`src/rtl/instruction_sequencer.sv`:
```
// instruction_sequencer: fetch/decode stage between program memory and program_counter.
//
// Drives the memory read address straight from the PC, treats the synchronous ROM output as
// the decode slot, and issues one 2-bit PC command every cycle. Produces the MC14500B
// JMP/RTN/FLAG pulses and squashes the single wrong-path fetch that follows a JMP, CALL,
// RTN or a taken SKZ.
//
// Ports:
//   clk            - clock, all state on posedge
//   reset          - asynchronous active-high reset (also resets program_counter)
//   pc_address     - current PC from program_counter
//   mem_addr       - program memory read address (= pc_address)
//   mem_data       - ROM word addressed in the previous cycle (opcode + operand)
//   rr             - logic-unit result register, tested by SKZ
//   pc_instruction - PC command: 00 INC, 01 JMP, 10 RTN, 11 CALL
//   pc_address_in  - jump/call target (operand slice)
//   exec_valid     - opcode/operand hold a live instruction this cycle
//   opcode/operand - current decode slot fields
//   jmp_flag, rtn_flag, flag_o, flag_f - one-cycle pulses for live JMP/RTN/NOPO/NOPF

module instruction_sequencer #(
    parameter int unsigned ADDR_WIDTH    = 8,
    parameter int unsigned OPERAND_WIDTH = 8,
    parameter int unsigned INSTR_WIDTH   = 4 + OPERAND_WIDTH
) (
    input  logic                     clk,
    input  logic                     reset,
    input  logic [ADDR_WIDTH-1:0]    pc_address,
    output logic [ADDR_WIDTH-1:0]    mem_addr,
    input  logic [INSTR_WIDTH-1:0]   mem_data,
    input  logic                     rr,
    output logic [1:0]               pc_instruction,
    output logic [ADDR_WIDTH-1:0]    pc_address_in,
    output logic                     exec_valid,
    output logic [3:0]               opcode,
    output logic [OPERAND_WIDTH-1:0] operand,
    output logic                     jmp_flag,
    output logic                     rtn_flag,
    output logic                     flag_o,
    output logic                     flag_f
);

    localparam logic [1:0] PcInc  = 2'b00;
    localparam logic [1:0] PcJmp  = 2'b01;
    localparam logic [1:0] PcRtn  = 2'b10;
    localparam logic [1:0] PcCall = 2'b11;

    localparam logic [3:0] OpNopo = 4'b0000;
    localparam logic [3:0] OpJmp  = 4'b1100;
    localparam logic [3:0] OpRtn  = 4'b1101;
    localparam logic [3:0] OpSkz  = 4'b1110;
    localparam logic [3:0] OpNopf = 4'b1111;

    typedef enum logic [1:0] {
        StFill   = 2'b00,
        StRun    = 2'b01,
        StSquash = 2'b10
    } state_e;

    state_e state_q, state_d;

    // The ROM already registers the word, so the decode slot is used as-is.
    assign mem_addr      = pc_address;
    assign opcode        = mem_data[INSTR_WIDTH-1 -: 4];
    assign operand       = mem_data[OPERAND_WIDTH-1:0];
    assign pc_address_in = operand[ADDR_WIDTH-1:0];

    always_ff @(posedge clk or posedge reset) begin
        if (reset) begin
            state_q <= StFill;
        end else begin
            state_q <= state_d;
        end
    end

    always_comb begin
        state_d        = state_q;
        pc_instruction = PcInc;
        exec_valid     = 1'b0;
        jmp_flag       = 1'b0;
        rtn_flag       = 1'b0;
        flag_o         = 1'b0;
        flag_f         = 1'b0;

        unique case (state_q)
            // First cycle after reset: ROM output does not yet reflect PC 0.
            StFill: begin
                state_d = StRun;
            end
            StRun: begin
                exec_valid = 1'b1;
                case (opcode)
                    OpJmp: begin
                        pc_instruction = PcJmp;
                        jmp_flag       = 1'b1;
                        state_d        = StSquash;
                    end
                    OpRtn: begin
                        pc_instruction = PcRtn;
                        rtn_flag       = 1'b1;
                        state_d        = StSquash;
                    end
                    // NOPF doubles as CALL to the operand address.
                    OpNopf: begin
                        pc_instruction = PcCall;
                        flag_f         = 1'b1;
                        state_d        = StSquash;
                    end
                    OpSkz: begin
                        if (!rr) begin
                            state_d = StSquash;
                        end
                    end
                    OpNopo: begin
                        flag_o = 1'b1;
                    end
                    default: ;
                endcase
            end
            // Wrong-path word: ignored whatever its opcode.
            StSquash: begin
                state_d = StRun;
            end
            default: begin
                state_d = StFill;
            end
        endcase
    end

endmodule

```
`config.mk`:
```
export PLATFORM = ihp-sg13g2
export DESIGN_NAME = instruction_sequencer
export DESIGN_NICKNAME = d
export VERILOG_FILES = /design/src/rtl/instruction_sequencer.sv
export SDC_FILE = /design/constraint.sdc
export NUM_CORES = 1
export LEC_CHECK = 0
export BUFFER_PORTS_ARGS = -buffer_cell sg13g2_buf_2
export CAP_MARGIN = 20
export CORE_AREA = 18 18 81 84
export DETAILED_ROUTE_END_ITERATION = 7
export DIE_AREA = 0 0 99 102
export HOLD_SLACK_MARGIN = 0.15
export PLACE_DENSITY = 0.38
export SLEW_MARGIN = 5
export SYNTH_ARGS = -nofsm -noshare
export SYNTH_HDL_FRONTEND = slang
export SYNTH_SLANG_ARGS = --single-unit
```
`constraint.sdc`:
```
create_clock -name clk -period 1.8 [get_ports clk]
set_input_delay 0.36 -clock clk [delete_from_list [all_inputs] [get_ports clk]]
set_output_delay 0.36 -clock clk [all_outputs]
set_load 0.1 [all_outputs]
```
### Yosys cells after proc, flatten, opt, wreduce, memory -nomap -nowiden

Cells that the tools add are included.

| storage, ports and cells | value |
|---|---|
| ROM bits | 0 |
| bits in registers | 2 |
| memories kept | 0 |
| bits in latches | 0 |
| input port bits | 23 |
| output and inout bits | 35 |
| logic and storage cells | 28 |
| memory bits (writable) | 0 |

| cells by class | value |
|---|---|
| bitwise logic cells | 0 |
| shifts and indexed selects | 0 |
| order comparisons | 0 |
| multiplexer cells | 14 |
| divide/modulo/power cells | 0 |
| eq/ne operators | 8 |
| multipliers | 0 |
| add/sub/neg operators | 0 |
| reductions and logical operators | 5 |

Operators by type and width:

| cell | number |
|---|---|
| == test 4 bit, second input constant | 4 |
| two-way mux 1 bit | 9 |
| one-hot mux 2 bit (2 select lines) | 2 |
| inequality test 3 bit, second input constant | 2 |
| one-hot mux 2 bit (3 select lines) | 1 |
| logical NOT 4 bit | 1 |
| two-way mux 2 bit | 2 |
| OR reduction 3 bit | 1 |
| == test 2 x 1 -> 1 bit, second input constant | 1 |
| == test 2 bit, second input constant | 1 |
| logical NOT 2 bit | 1 |
| AND reduction 2 bit | 1 |
| OR reduction 2 bit | 1 |

### Depth between registers and ports, before layout

Gate-level depths: netlist (run 1).

| logic depth | value |
|---|---|
| depth in word-level cells | 4 |
| depth in mapped cells | 3 |
| mapped depth without buffers | 3 |

### Worst setup path after synthesis (run 1)

No wires, ideal clock.

| timing path | value |
|---|---|
| path kind | in2out |
| start | input port mem_data[10] |
| end | output port flag_f |
| stages on the path | 2 |
| buffers on the path | 0 |
| data arrival time | 1707 ps |
| data required time | 1440 ps |
| setup slack | -267 ps |
| cells stage by stage | nand2_1 nor4_1 |

| on the way | value |
|---|---|
| cells in the longest elaborated chain, start to end | 3 |

RTL lines:

| what | line | RTL |
|---|---|---|
| from (decl) | 30 | `input logic [INSTR_WIDTH-1:0] mem_data,` |
| == test 4 bit | 92 | `case (opcode)` |
| two-way mux 1 bit | 92 |  |
| two-way mux 1 bit | 85 | `unique case (state_q)` |
| to (decl) | 40 | `output logic flag_f` |

No other way between the ends.

### Worst setup path after layout (run 1)

| timing path | value |
|---|---|
| start | input port mem_data[11] |
| end | output port rtn_flag |

| on the way | value |
|---|---|
| cells in the longest elaborated chain, start to end | 3 |

RTL lines:

| what | line | RTL |
|---|---|---|
| == test 4 bit | 92 |  |
| two-way mux 1 bit | 92 |  |
| two-way mux 1 bit | 85 |  |
| to (decl) | 38 | `output logic rtn_flag,` |

No other way between the ends.

==> results of run 1 <==
## worst max-delay path by stage
stage,from,endpoint
6_report,mem_data[11],rtn_flag
5_1_grt,mem_data[11],jmp_flag
4_1_cts,mem_data[10],rtn_flag
3_5_place_dp,mem_data[11],rtn_flag
3_3_place_gp,mem_data[10],flag_f
2_1_floorplan,mem_data[10],flag_f
## synth_stat cells (all sizes together)
cell / count
inv: 4
buf: 28
a22oi: 1
nand2b: 1
nand3b: 1
dfrbpq: 2
nand2: 1
xor2: 1
and3: 1
and2: 1
nor3: 2
and4: 1
nor4: 4
## cell type report
class / instances / area (um2) / share of cell area, %
multi-input combinational: 14 / 158 / 34.0
sequential: 2 / 98.0 / 21.1
inverter: 4 / 27.2 / 5.86
timing repair buffer: 17 / 154 / 33.2
clock buffer: 3 / 27.2 / 5.86
## critical path: cells and delay by family
family	cells	cell delay [ns]
buffers and inverters	2	0.34
AND/OR/NAND/NOR	2	0.28
## cells in the final DEF (no fill, tap or decap)
cell and n:
a22oi_1 1, and2_1 1, and3_1 1, and4_1 1, buf_2 20, dfrbpq_1 2, inv_1 3, inv_4 1
nand2_1 1, nand2b_2 1, nand3b_1 1, nor3_1 2, nor4_1 4, xor2_1 1
## metrics by stage
stage / utilization (%) / std cells / instance area [um2]
6_report: 11.6 / 40 / 464
5_1_grt: 11.6 / 40 / 464
4_1_cts: 11.6 / 40 / 464
3_5_place_dp: 10.9 / 37 / 437
3_3_place_gp: 10.9 / 37 / 437
2_1_floorplan: - / 48 / 486
## report_power, final
group | switching [mW] | internal [mW] | total [mW]
clock network | 0.0166 | 0.0323 | 0.0491
logic | 0.0576 | 0.0160 | 0.0735
registers | 0.00177 | 0.0634 | 0.0652
## kinds of logic (layout without fill, tap and decap cells)
logic type,after synthesis,count (layout),synth area share (%)
buf+inv,32,24,47.4
compound gates,1,1,2.23
xor+xnor,1,1,2.99
simple gates,12,12,27.2
flops,2,2,20.2
## per-layer routing
metal / track usage (%) / up-vias / part of all wire, %
Metal5: 0 / - / 0
Metal2: 2.30 / 102 / 29
Metal1: - / 115 / -
Metal3: 3.83 / 4 / 71
Metal4: 0.141 / 0 / 0.46
==> results.sh, run 1 <==
export IMPL_outcome="complete, no violations"
export IMPL_r2r_slack_ns=1.15
export IMPL_min_from="state_q[1]$_DFFE_PP0P_"
export IMPL_post_drt_wl_per_cell_um=27.2
export IMPL_overflow=0
export IMPL_rr_worst_depth=3
export IMPL_finalPower_uw=188
export IMPL_grt_antenna_before_repair=0
export IMPL_layout_min_cycle_time_ns=1.35
export IMPL_via_per_inst=5.53
export IMPL_clock_path_buffers=2
export IMPL_crit_type="input port to output pin"
export IMPL_coreArea_um2=4010
export IMPL_htreeDepth=1
export IMPL_grt_pass1_wl_um=1620
export IMPL_power_density_nw_per_um2=404
export IMPL_holdPathEnd="state_q[0]$_DFFE_PP0P_"
export IMPL_endpoint_kind="output pin"
export IMPL_dieArea_um2=10100
export IMPL_maxSlewHeadroom_pct=91.3
export IMPL_syn2layout_area_growth_pct=-4.48
export IMPL_gp_congestion=0.531
export IMPL_required_ns=1.44
export IMPL_clock_sink_count=2
export IMPL_fillCellCount=314
export IMPL_route_layer_metal2_wl_um=314
export IMPL_drv_fanout=0
export IMPL_hold_viol_final=0
export IMPL_grt_pass1_vias=265
export IMPL_grt_use_total_pct=1.62
export IMPL_grt_setup_unrepaired="false"
export IMPL_reg_largest_list="state_q x2"
export IMPL_synthTopCellsByArea="buf_1, dfrbpq_1, nor4_1"
export IMPL_cts_resized=0
export IMPL_syn_nets=71
export IMPL_hold_class="register to register"
export IMPL_ant_nets=0
export IMPL_nets=65
export IMPL_final_setup_tns_ns=0
export IMPL_clk_latency_ns=0.13
export IMPL_metal4WireLength_um=5
export IMPL_seq_area_frac_synth_pct=20.2
export IMPL_pre_cts_slack_ns=0.451
export IMPL_syn_area_um2=486
export IMPL_path_common_cell="buf_2"
export IMPL_wirelength_um=1090
export IMPL_grt_max_degree=8
export IMPL_cts_tree="done"
export IMPL_cts_hold_buf=0
export IMPL_arrival_ns=0.99
export IMPL_worst_slew_pin_slew_ns=0.218
export IMPL_metal3_length_um=769
export IMPL_clock_root_buffer="buf_2"
export IMPL_numCtsBuffers=3
export IMPL_timing_rr_end="state_q[1]$_DFFE_PP0P_"
export IMPL_synth_largest_area_cell="buf_1"
export IMPL_pin_count=58
export IMPL_vias=221
export IMPL_critPathLaunchType="input port"
export IMPL_finClkSkew_ns=0.000146
export IMPL_synth_avg_cell_area_um2=10.1
export IMPL_regMostFlops="state_q"
export IMPL_crit_fanout=5
export IMPL_row_count=17
export IMPL_die_w_um=99
export IMPL_maxCapViolCount=0
export IMPL_cts_setup_buffers=0
export IMPL_drtIter0Drc=24
export IMPL_min_path_cells=1
export IMPL_hold_slack_ns=0.280
export IMPL_yosysWarningCount=1
export IMPL_leakage_nw=221
export IMPL_netlist_area_leader_share_pct=41.8
export IMPL_setup_violations=0
export IMPL_path_cells="buf_2 > nand2_1 > nor4_1 > buf_2"
export IMPL_crit_slowest_cell="buf_2"
export IMPL_synth_ff_latch_count=2
export IMPL_drive_gt1_share_pct=55.0
export IMPL_slew_viol_final=0
export IMPL_diodes=0
export IMPL_firstDrtPassIters=2
export IMPL_start_util_pct=12.1
export IMPL_largest_reg_flops=2
export IMPL_taps=0
export IMPL_synth_cell_types=14
export IMPL_finalCritPeriodShare_pct=74.8
export IMPL_clkTransAtPathRegs_ns=0.02
export IMPL_final_setup_worst_slack_ns=0.454
export IMPL_portBuffers=17
export IMPL_fmax_mhz=743
export IMPL_syn_instance_count=48
export IMPL_r2r_start="state_q[1]$_DFFE_PP0P_"
export IMPL_remaining_drc_errors=0
export IMPL_cp_slowest_stage_delay_ns=0.26
export IMPL_die_y_um=102
export IMPL_ir_drop_mv=0.395
No activity file was read; power rests on OpenSTA's default activity.
==> run 2, diff against run 1 <==
==> constraint.sdc (replaced) <==
create_clock -name clk -period 1.3 [get_ports clk]
set_input_delay 0.26 -clock clk [delete_from_list [all_inputs] [get_ports clk]]
set_output_delay 0.26 -clock clk [all_outputs]
set_load 0.1 [all_outputs]
==> run 2 against run 1 <==
  * Final cell count did not move
  * First-iteration DRC count rose by 17%
  * Core utilization is the same
  * Clock skew about the same
  * Flip-flop and latch count stayed put
  * Die area is the same
  * Critical path depth fell by 1
  * Global-route usage is the same
  * Total power is 39% higher
  * Largest power group unchanged
==> results.sh, run 2 (synthesis gave the netlist of run 1 again) <==
export IMPL_placed_cells=37
export IMPL_diodes=0
export IMPL_p_int_uw=155
export IMPL_numCtsBuffers=3
export IMPL_syn2layout_area_growth_pct=-4.48
export IMPL_path_cells="nand2b_2 > nor4_1 > buf_2"
export IMPL_power_frac_seq_pct=34.7
export IMPL_grt_setup_unrepaired="false"
export IMPL_grt_pass1_vias=263
export IMPL_crit_type="register to output pin"
export IMPL_via_per_inst=5.60
export IMPL_grt_antenna_before_repair=0
export IMPL_required_ns=1.04
export IMPL_fmax_mhz=868
export IMPL_drive_gt1_share_pct=55.0
export IMPL_hold_slack_ns=0.275
export IMPL_power_switching_uw=105
export IMPL_layout_commonest_cell="buf_2"
export IMPL_clock_root_buffer="buf_2"
export IMPL_cts_resized=0
export IMPL_arrival_ns=0.89
export IMPL_taps=0
export IMPL_finalPower_uw=260
export IMPL_clock_path_buffers=2
export IMPL_wirelength_um=1130
export IMPL_hold_viol_final=0
export IMPL_cts_setup_buffers=0
export IMPL_largest_reg_flops=2
export IMPL_start_util_pct=12.1
export IMPL_crit_fanout=6
export IMPL_post_drt_wl_per_cell_um=28.1
export IMPL_finalNonFillerCells=40
export IMPL_nets=65
export IMPL_grt_max_degree=8
export IMPL_clk_latency_ns=0.13
export IMPL_ant_nets=0
export IMPL_grt_pass1_wl_um=1630
export IMPL_reg_largest_list="state_q x2"
export IMPL_maxCapViolCount=0
export IMPL_htreeDepth=1
export IMPL_final_cell_mix="buf_2, nor4_1, inv_1"
export IMPL_clock_power_share_pct=26.1
export IMPL_cp_top_family="simple AND/OR/NAND/NOR gates"
export IMPL_endpoint_kind="output pin"
export IMPL_p_comb_share_pct=39.2
export IMPL_coreArea_um2=4010
export IMPL_dieArea_um2=10100
export IMPL_hpwlAfterDp_um=941
export IMPL_leakage_nw=220
export IMPL_crit_slowest_cell="buf_2"
export IMPL_gp_congestion=0.531
export IMPL_die_w_um=99
export IMPL_drv_fanout=0
export IMPL_hold_class="register to register"
export IMPL_power_switching_fraction_pct=40.5
export IMPL_regMostFlops="state_q"
export IMPL_die_y_um=102
export IMPL_finClkSkew_ns=0.000182
export IMPL_cts_tree="done"
export IMPL_overflow=0
export IMPL_grt_use_total_pct=1.62
export IMPL_portBuffers=17
export IMPL_layout_min_cycle_time_ns=1.15
export IMPL_vias=224
export IMPL_outcome="complete, no violations"
export IMPL_clkTransAtPathRegs_ns=0.02
export IMPL_slew_viol_final=0
export IMPL_finalCritPeriodShare_pct=88.6
export IMPL_cp_slowest_stage_delay_ns=0.26
export IMPL_row_count=17
export IMPL_critPathLaunchType="register"
export IMPL_ir_drop_mv=0.523
export IMPL_cp_num_buf_inv=1
export IMPL_power_density_nw_per_um2=560
export IMPL_worst_slew_pin_slew_ns=0.222
export IMPL_cts_hold_buf=0
export IMPL_setup_violations=0
export IMPL_fillCellCount=318
export IMPL_pin_count=58
export IMPL_drtIter0Drc=28
export IMPL_clock_sink_count=2
export IMPL_firstDrtPassIters=3
export IMPL_maxSlewHeadroom_pct=91.1
export IMPL_remaining_drc_errors=0
-- run 2: power by group through the flow --
stage | logic, mW | registers (mW) | clock network, mW
2_1_floorplan | 0.223 | 0.0902 | 0
3_3_place_gp | 0.103 | 0.0909 | 0
3_5_place_dp | 0.103 | 0.0905 | 0
4_1_cts | 0.103 | 0.0904 | 0.0699
5_1_grt | 0.107 | 0.0908 | 0.0766
6_report | 0.102 | 0.0902 | 0.0680
-- run 2: worst paths after layout --
kind | start | to | slack [ns] | depth (start not counted)
min in group asynchronous | reset | state_q[0]$_DFFE_PP0P_ | 0.36 | 2
worst min register to register | state_q[1]$_DFFE_PP0P_ | state_q[0]$_DFFE_PP0P_ | 0.28 | 1
worst max register to register | state_q[1]$_DFFE_PP0P_ | state_q[1]$_DFFE_PP0P_ | 0.65 | 3
max in group asynchronous | reset | state_q[1]$_DFFE_PP0P_ | 0.92 | 2
worst min-delay path | state_q[1]$_DFFE_PP0P_ | state_q[0]$_DFFE_PP0P_ | 0.28 | 1
worst max-delay path | state_q[1]$_DFFE_PP0P_ | jmp_flag | 0.15 | 3
-- run 2: worst register-to-register path, stage delays in order, from the launching register on --
cell	delay (ns)
dfrbpq_1	0.17
nand2b_2	0.16
inv_4	0.05
and4_1	0.14
-- run 2: per-stage QoR --
stage	TNS (ns)	util, %	setup WS (ns)	cell area (um2)
after floorplan	-2.22	-	-0.567	486
after global placement	0	10.9	0.167	437
after detailed placement	0	10.9	0.163	437
after CTS	0	11.6	0.134	464
after global routing	0	11.6	0.0727	464
final	0	11.6	0.148	464
-- run 2: final cells by class --
cell class | count | area [um2] | share of cell area (%)
Clock buffer | 3 | 27.2 | 5.86
Inverter | 4 | 27.2 | 5.86
Multi-Input combinational cell | 14 | 158 | 34.0
Sequential cell | 2 | 98.0 | 21.1
Timing Repair Buffer | 17 | 154 | 33.2
-- run 2: routing by layer --
metal   GRT usage, %  up-vias  wire length, um
Metal3          3.98        4              792
Metal1             -      114                -
Metal4         0.141        0                5
Metal5             0        -                0
Metal2          2.12      106              327
==> run 3, diff against run 2 <==
--- a/config.mk
+++ b/config.mk
@@ -7,11 +7,11 @@
 export LEC_CHECK = 0
 export BUFFER_PORTS_ARGS = -buffer_cell sg13g2_buf_2
 export CAP_MARGIN = 20
-export CORE_AREA = 18 18 81 84
+export CORE_AREA = 25 25 88 91
 export DETAILED_ROUTE_END_ITERATION = 7
-export DIE_AREA = 0 0 99 102
+export DIE_AREA = 0 0 113 116
 export HOLD_SLACK_MARGIN = 0.15
-export PLACE_DENSITY = 0.38
+export REMOVE_ABC_BUFFERS = 1
 export SLEW_MARGIN = 5
 export SYNTH_ARGS = -nofsm -noshare
 export SYNTH_HDL_FRONTEND = slang
==> run 3 against run 2 <==
  * Total power down 0.19%
  * Count of clock-buffer cells in the layout unchanged
  * Combinational power barely moved
  * Hold slack better by 0.011 ns
  * Critical path depth did not move
  * Non-clock buffer count is the same
  * Sequential power barely moved
  * Critical path type unchanged
==> results.sh, run 3 (synthesis gave the netlist of run 1 again) <==
export IMPL_outcome="complete, no violations"
export IMPL_r2r_start="state_q[1]$_DFFE_PP0P_"
export IMPL_clkTransAtPathRegs_ns=0.02
export IMPL_ant_nets=0
export IMPL_crit_fanout=6
export IMPL_clock_sink_count=2
export IMPL_finClkSkew_ns=0.000227
export IMPL_p_comb_share_pct=39.6
export IMPL_power_switching_fraction_pct=40.4
export IMPL_portBuffers=17
export IMPL_r2r_slack_ns=0.65
export IMPL_clock_root_buffer="buf_2"
export IMPL_drtIter0Drc=9
export IMPL_overflow=0
export IMPL_dpl_cell_area_um2=437
export IMPL_post_drt_wl_per_cell_um=42.2
export IMPL_power_switching_uw=105
export IMPL_cts_resized=0
export IMPL_drv_fanout=0
export IMPL_rr_worst_depth=3
export IMPL_hold_class="register to register"
export IMPL_layout_commonest_cell="buf_2"
export IMPL_min_path_cells=1
export IMPL_power_frac_seq_pct=34.8
export IMPL_final_setup_worst_slack_ns=0.152
export IMPL_setup_violations=0
export IMPL_firstDrtPassIters=4
export IMPL_pre_cts_slack_ns=0.159
export IMPL_pin_count=58
export IMPL_taps=0
export IMPL_numCtsBuffers=3
export IMPL_die_y_um=116
export IMPL_grt_antenna_before_repair=0
export IMPL_cts_setup_buffers=0
export IMPL_wirelength_um=1690
export IMPL_largest_reg_flops=2
export IMPL_ir_drop_mv=0.378
export IMPL_layout_min_cycle_time_ns=1.15
export IMPL_dieArea_um2=13100
export IMPL_placed_cells=37
export IMPL_min_from="state_q[1]$_DFFE_PP0P_"
export IMPL_worst_slew_pin_slew_ns=0.224
export IMPL_coreArea_um2=4010
export IMPL_design_area_um2=464
export IMPL_crit_type="register to output pin"
export IMPL_grt_use_total_pct=1.71
export IMPL_critPathLaunchType="register"
export IMPL_timing_rr_end="state_q[1]$_DFFE_PP0P_"
export IMPL_finalPower_uw=260
export IMPL_start_util_pct=12.1
export IMPL_holdPathEnd="state_q[0]$_DFFE_PP0P_"
export IMPL_grt_max_degree=8
export IMPL_fmax_mhz=871
export IMPL_vias=264
export IMPL_finalCritPeriodShare_pct=88.3
export IMPL_p_int_uw=155
export IMPL_diodes=0
export IMPL_clk_latency_ns=0.13
export IMPL_row_count=17
export IMPL_remaining_drc_errors=0
export IMPL_gp_congestion=0.545
export IMPL_regMostFlops="state_q"
export IMPL_grt_pass1_vias=313
export IMPL_final_cell_mix="buf_2, nor4_1, inv_1"
export IMPL_endpoint_kind="output pin"
export IMPL_syn2layout_area_growth_pct=-4.48
export IMPL_cts_hold_buf=0
export IMPL_clock_path_buffers=2
export IMPL_power_density_nw_per_um2=559
export IMPL_required_ns=1.04
export IMPL_maxCapViolCount=0
export IMPL_die_w_um=113
export IMPL_fillCellCount=314
export IMPL_cts_tree="done"
export IMPL_nets=65
export IMPL_hold_viol_final=0
export IMPL_grt_setup_unrepaired="false"
export IMPL_reg_largest_list="state_q x2"
export IMPL_grt_pass1_wl_um=2260
export IMPL_via_per_inst=6.60
export IMPL_slew_viol_final=0
export IMPL_leakage_nw=221
export IMPL_drive_gt1_share_pct=55.0
export IMPL_arrival_ns=0.89
export IMPL_finalNonFillerCells=40
export IMPL_htreeDepth=1
export IMPL_clock_power_share_pct=25.6
export IMPL_maxSlewHeadroom_pct=91.1
-- run 3: final cells by class --
class | instances | area, um2 | share of cell area, %
inverter | 4 | 27.2 | 5.86
sequential | 2 | 98.0 | 21.1
timing repair buffer | 17 | 154 | 33.2
clock buffer | 3 | 27.2 | 5.86
multi-input combinational | 14 | 158 | 34.0
-- run 3: worst max-delay path: stages, from the launching register on --
cell      delay, ns
dfrbpq_1       0.18
nand2b_2       0.16
nor4_1         0.16
buf_2          0.26
-- run 3: worst max path at each step --
| stage | slack [ns] | to | startpoint |
|---|---|---|---|
| after detailed placement | 0.16 | jmp_flag | mem_data[10] |
| after CTS | 0.13 | jmp_flag | state_q[1]$_DFFE_PP0P_ |
| final | 0.15 | jmp_flag | state_q[1]$_DFFE_PP0P_ |
| after global placement | 0.19 | jmp_flag | mem_data[10] |
| after global routing | 0.06 | rtn_flag | state_q[1]$_DFFE_PP0P_ |
| after floorplan | -0.57 | flag_f | mem_data[10] |
-- run 3: through the flow --
step / hold slack (ns) / setup TNS (ns) / util, %
after floorplan: 0.253 / -2.22 / -
after global placement: 0.273 / 0 / 10.9
after detailed placement: 0.279 / 0 / 10.9
after CTS: 0.288 / 0 / 11.6
after global routing: 0.305 / 0 / 11.6
final: 0.287 / 0 / 11.6
-- run 3: layer usage --
layer	track usage, %	vias up	wire, um
Metal4	0	0	5
Metal5	0	-	0
Metal3	4.54	4	1190
Metal1	-	116	-
Metal2	2.00	144	487
-- run 3: power by group through the flow --
stage	registers, mW	clock network [mW]	logic [mW]
3_5_place_dp	0.0910	0	0.104
4_1_cts	0.0905	0.0682	0.104
2_1_floorplan	0.0902	0	0.0545
6_report	0.0905	0.0665	0.103
5_1_grt	0.0912	0.0721	0.109
3_3_place_gp	0.0908	0	0.101
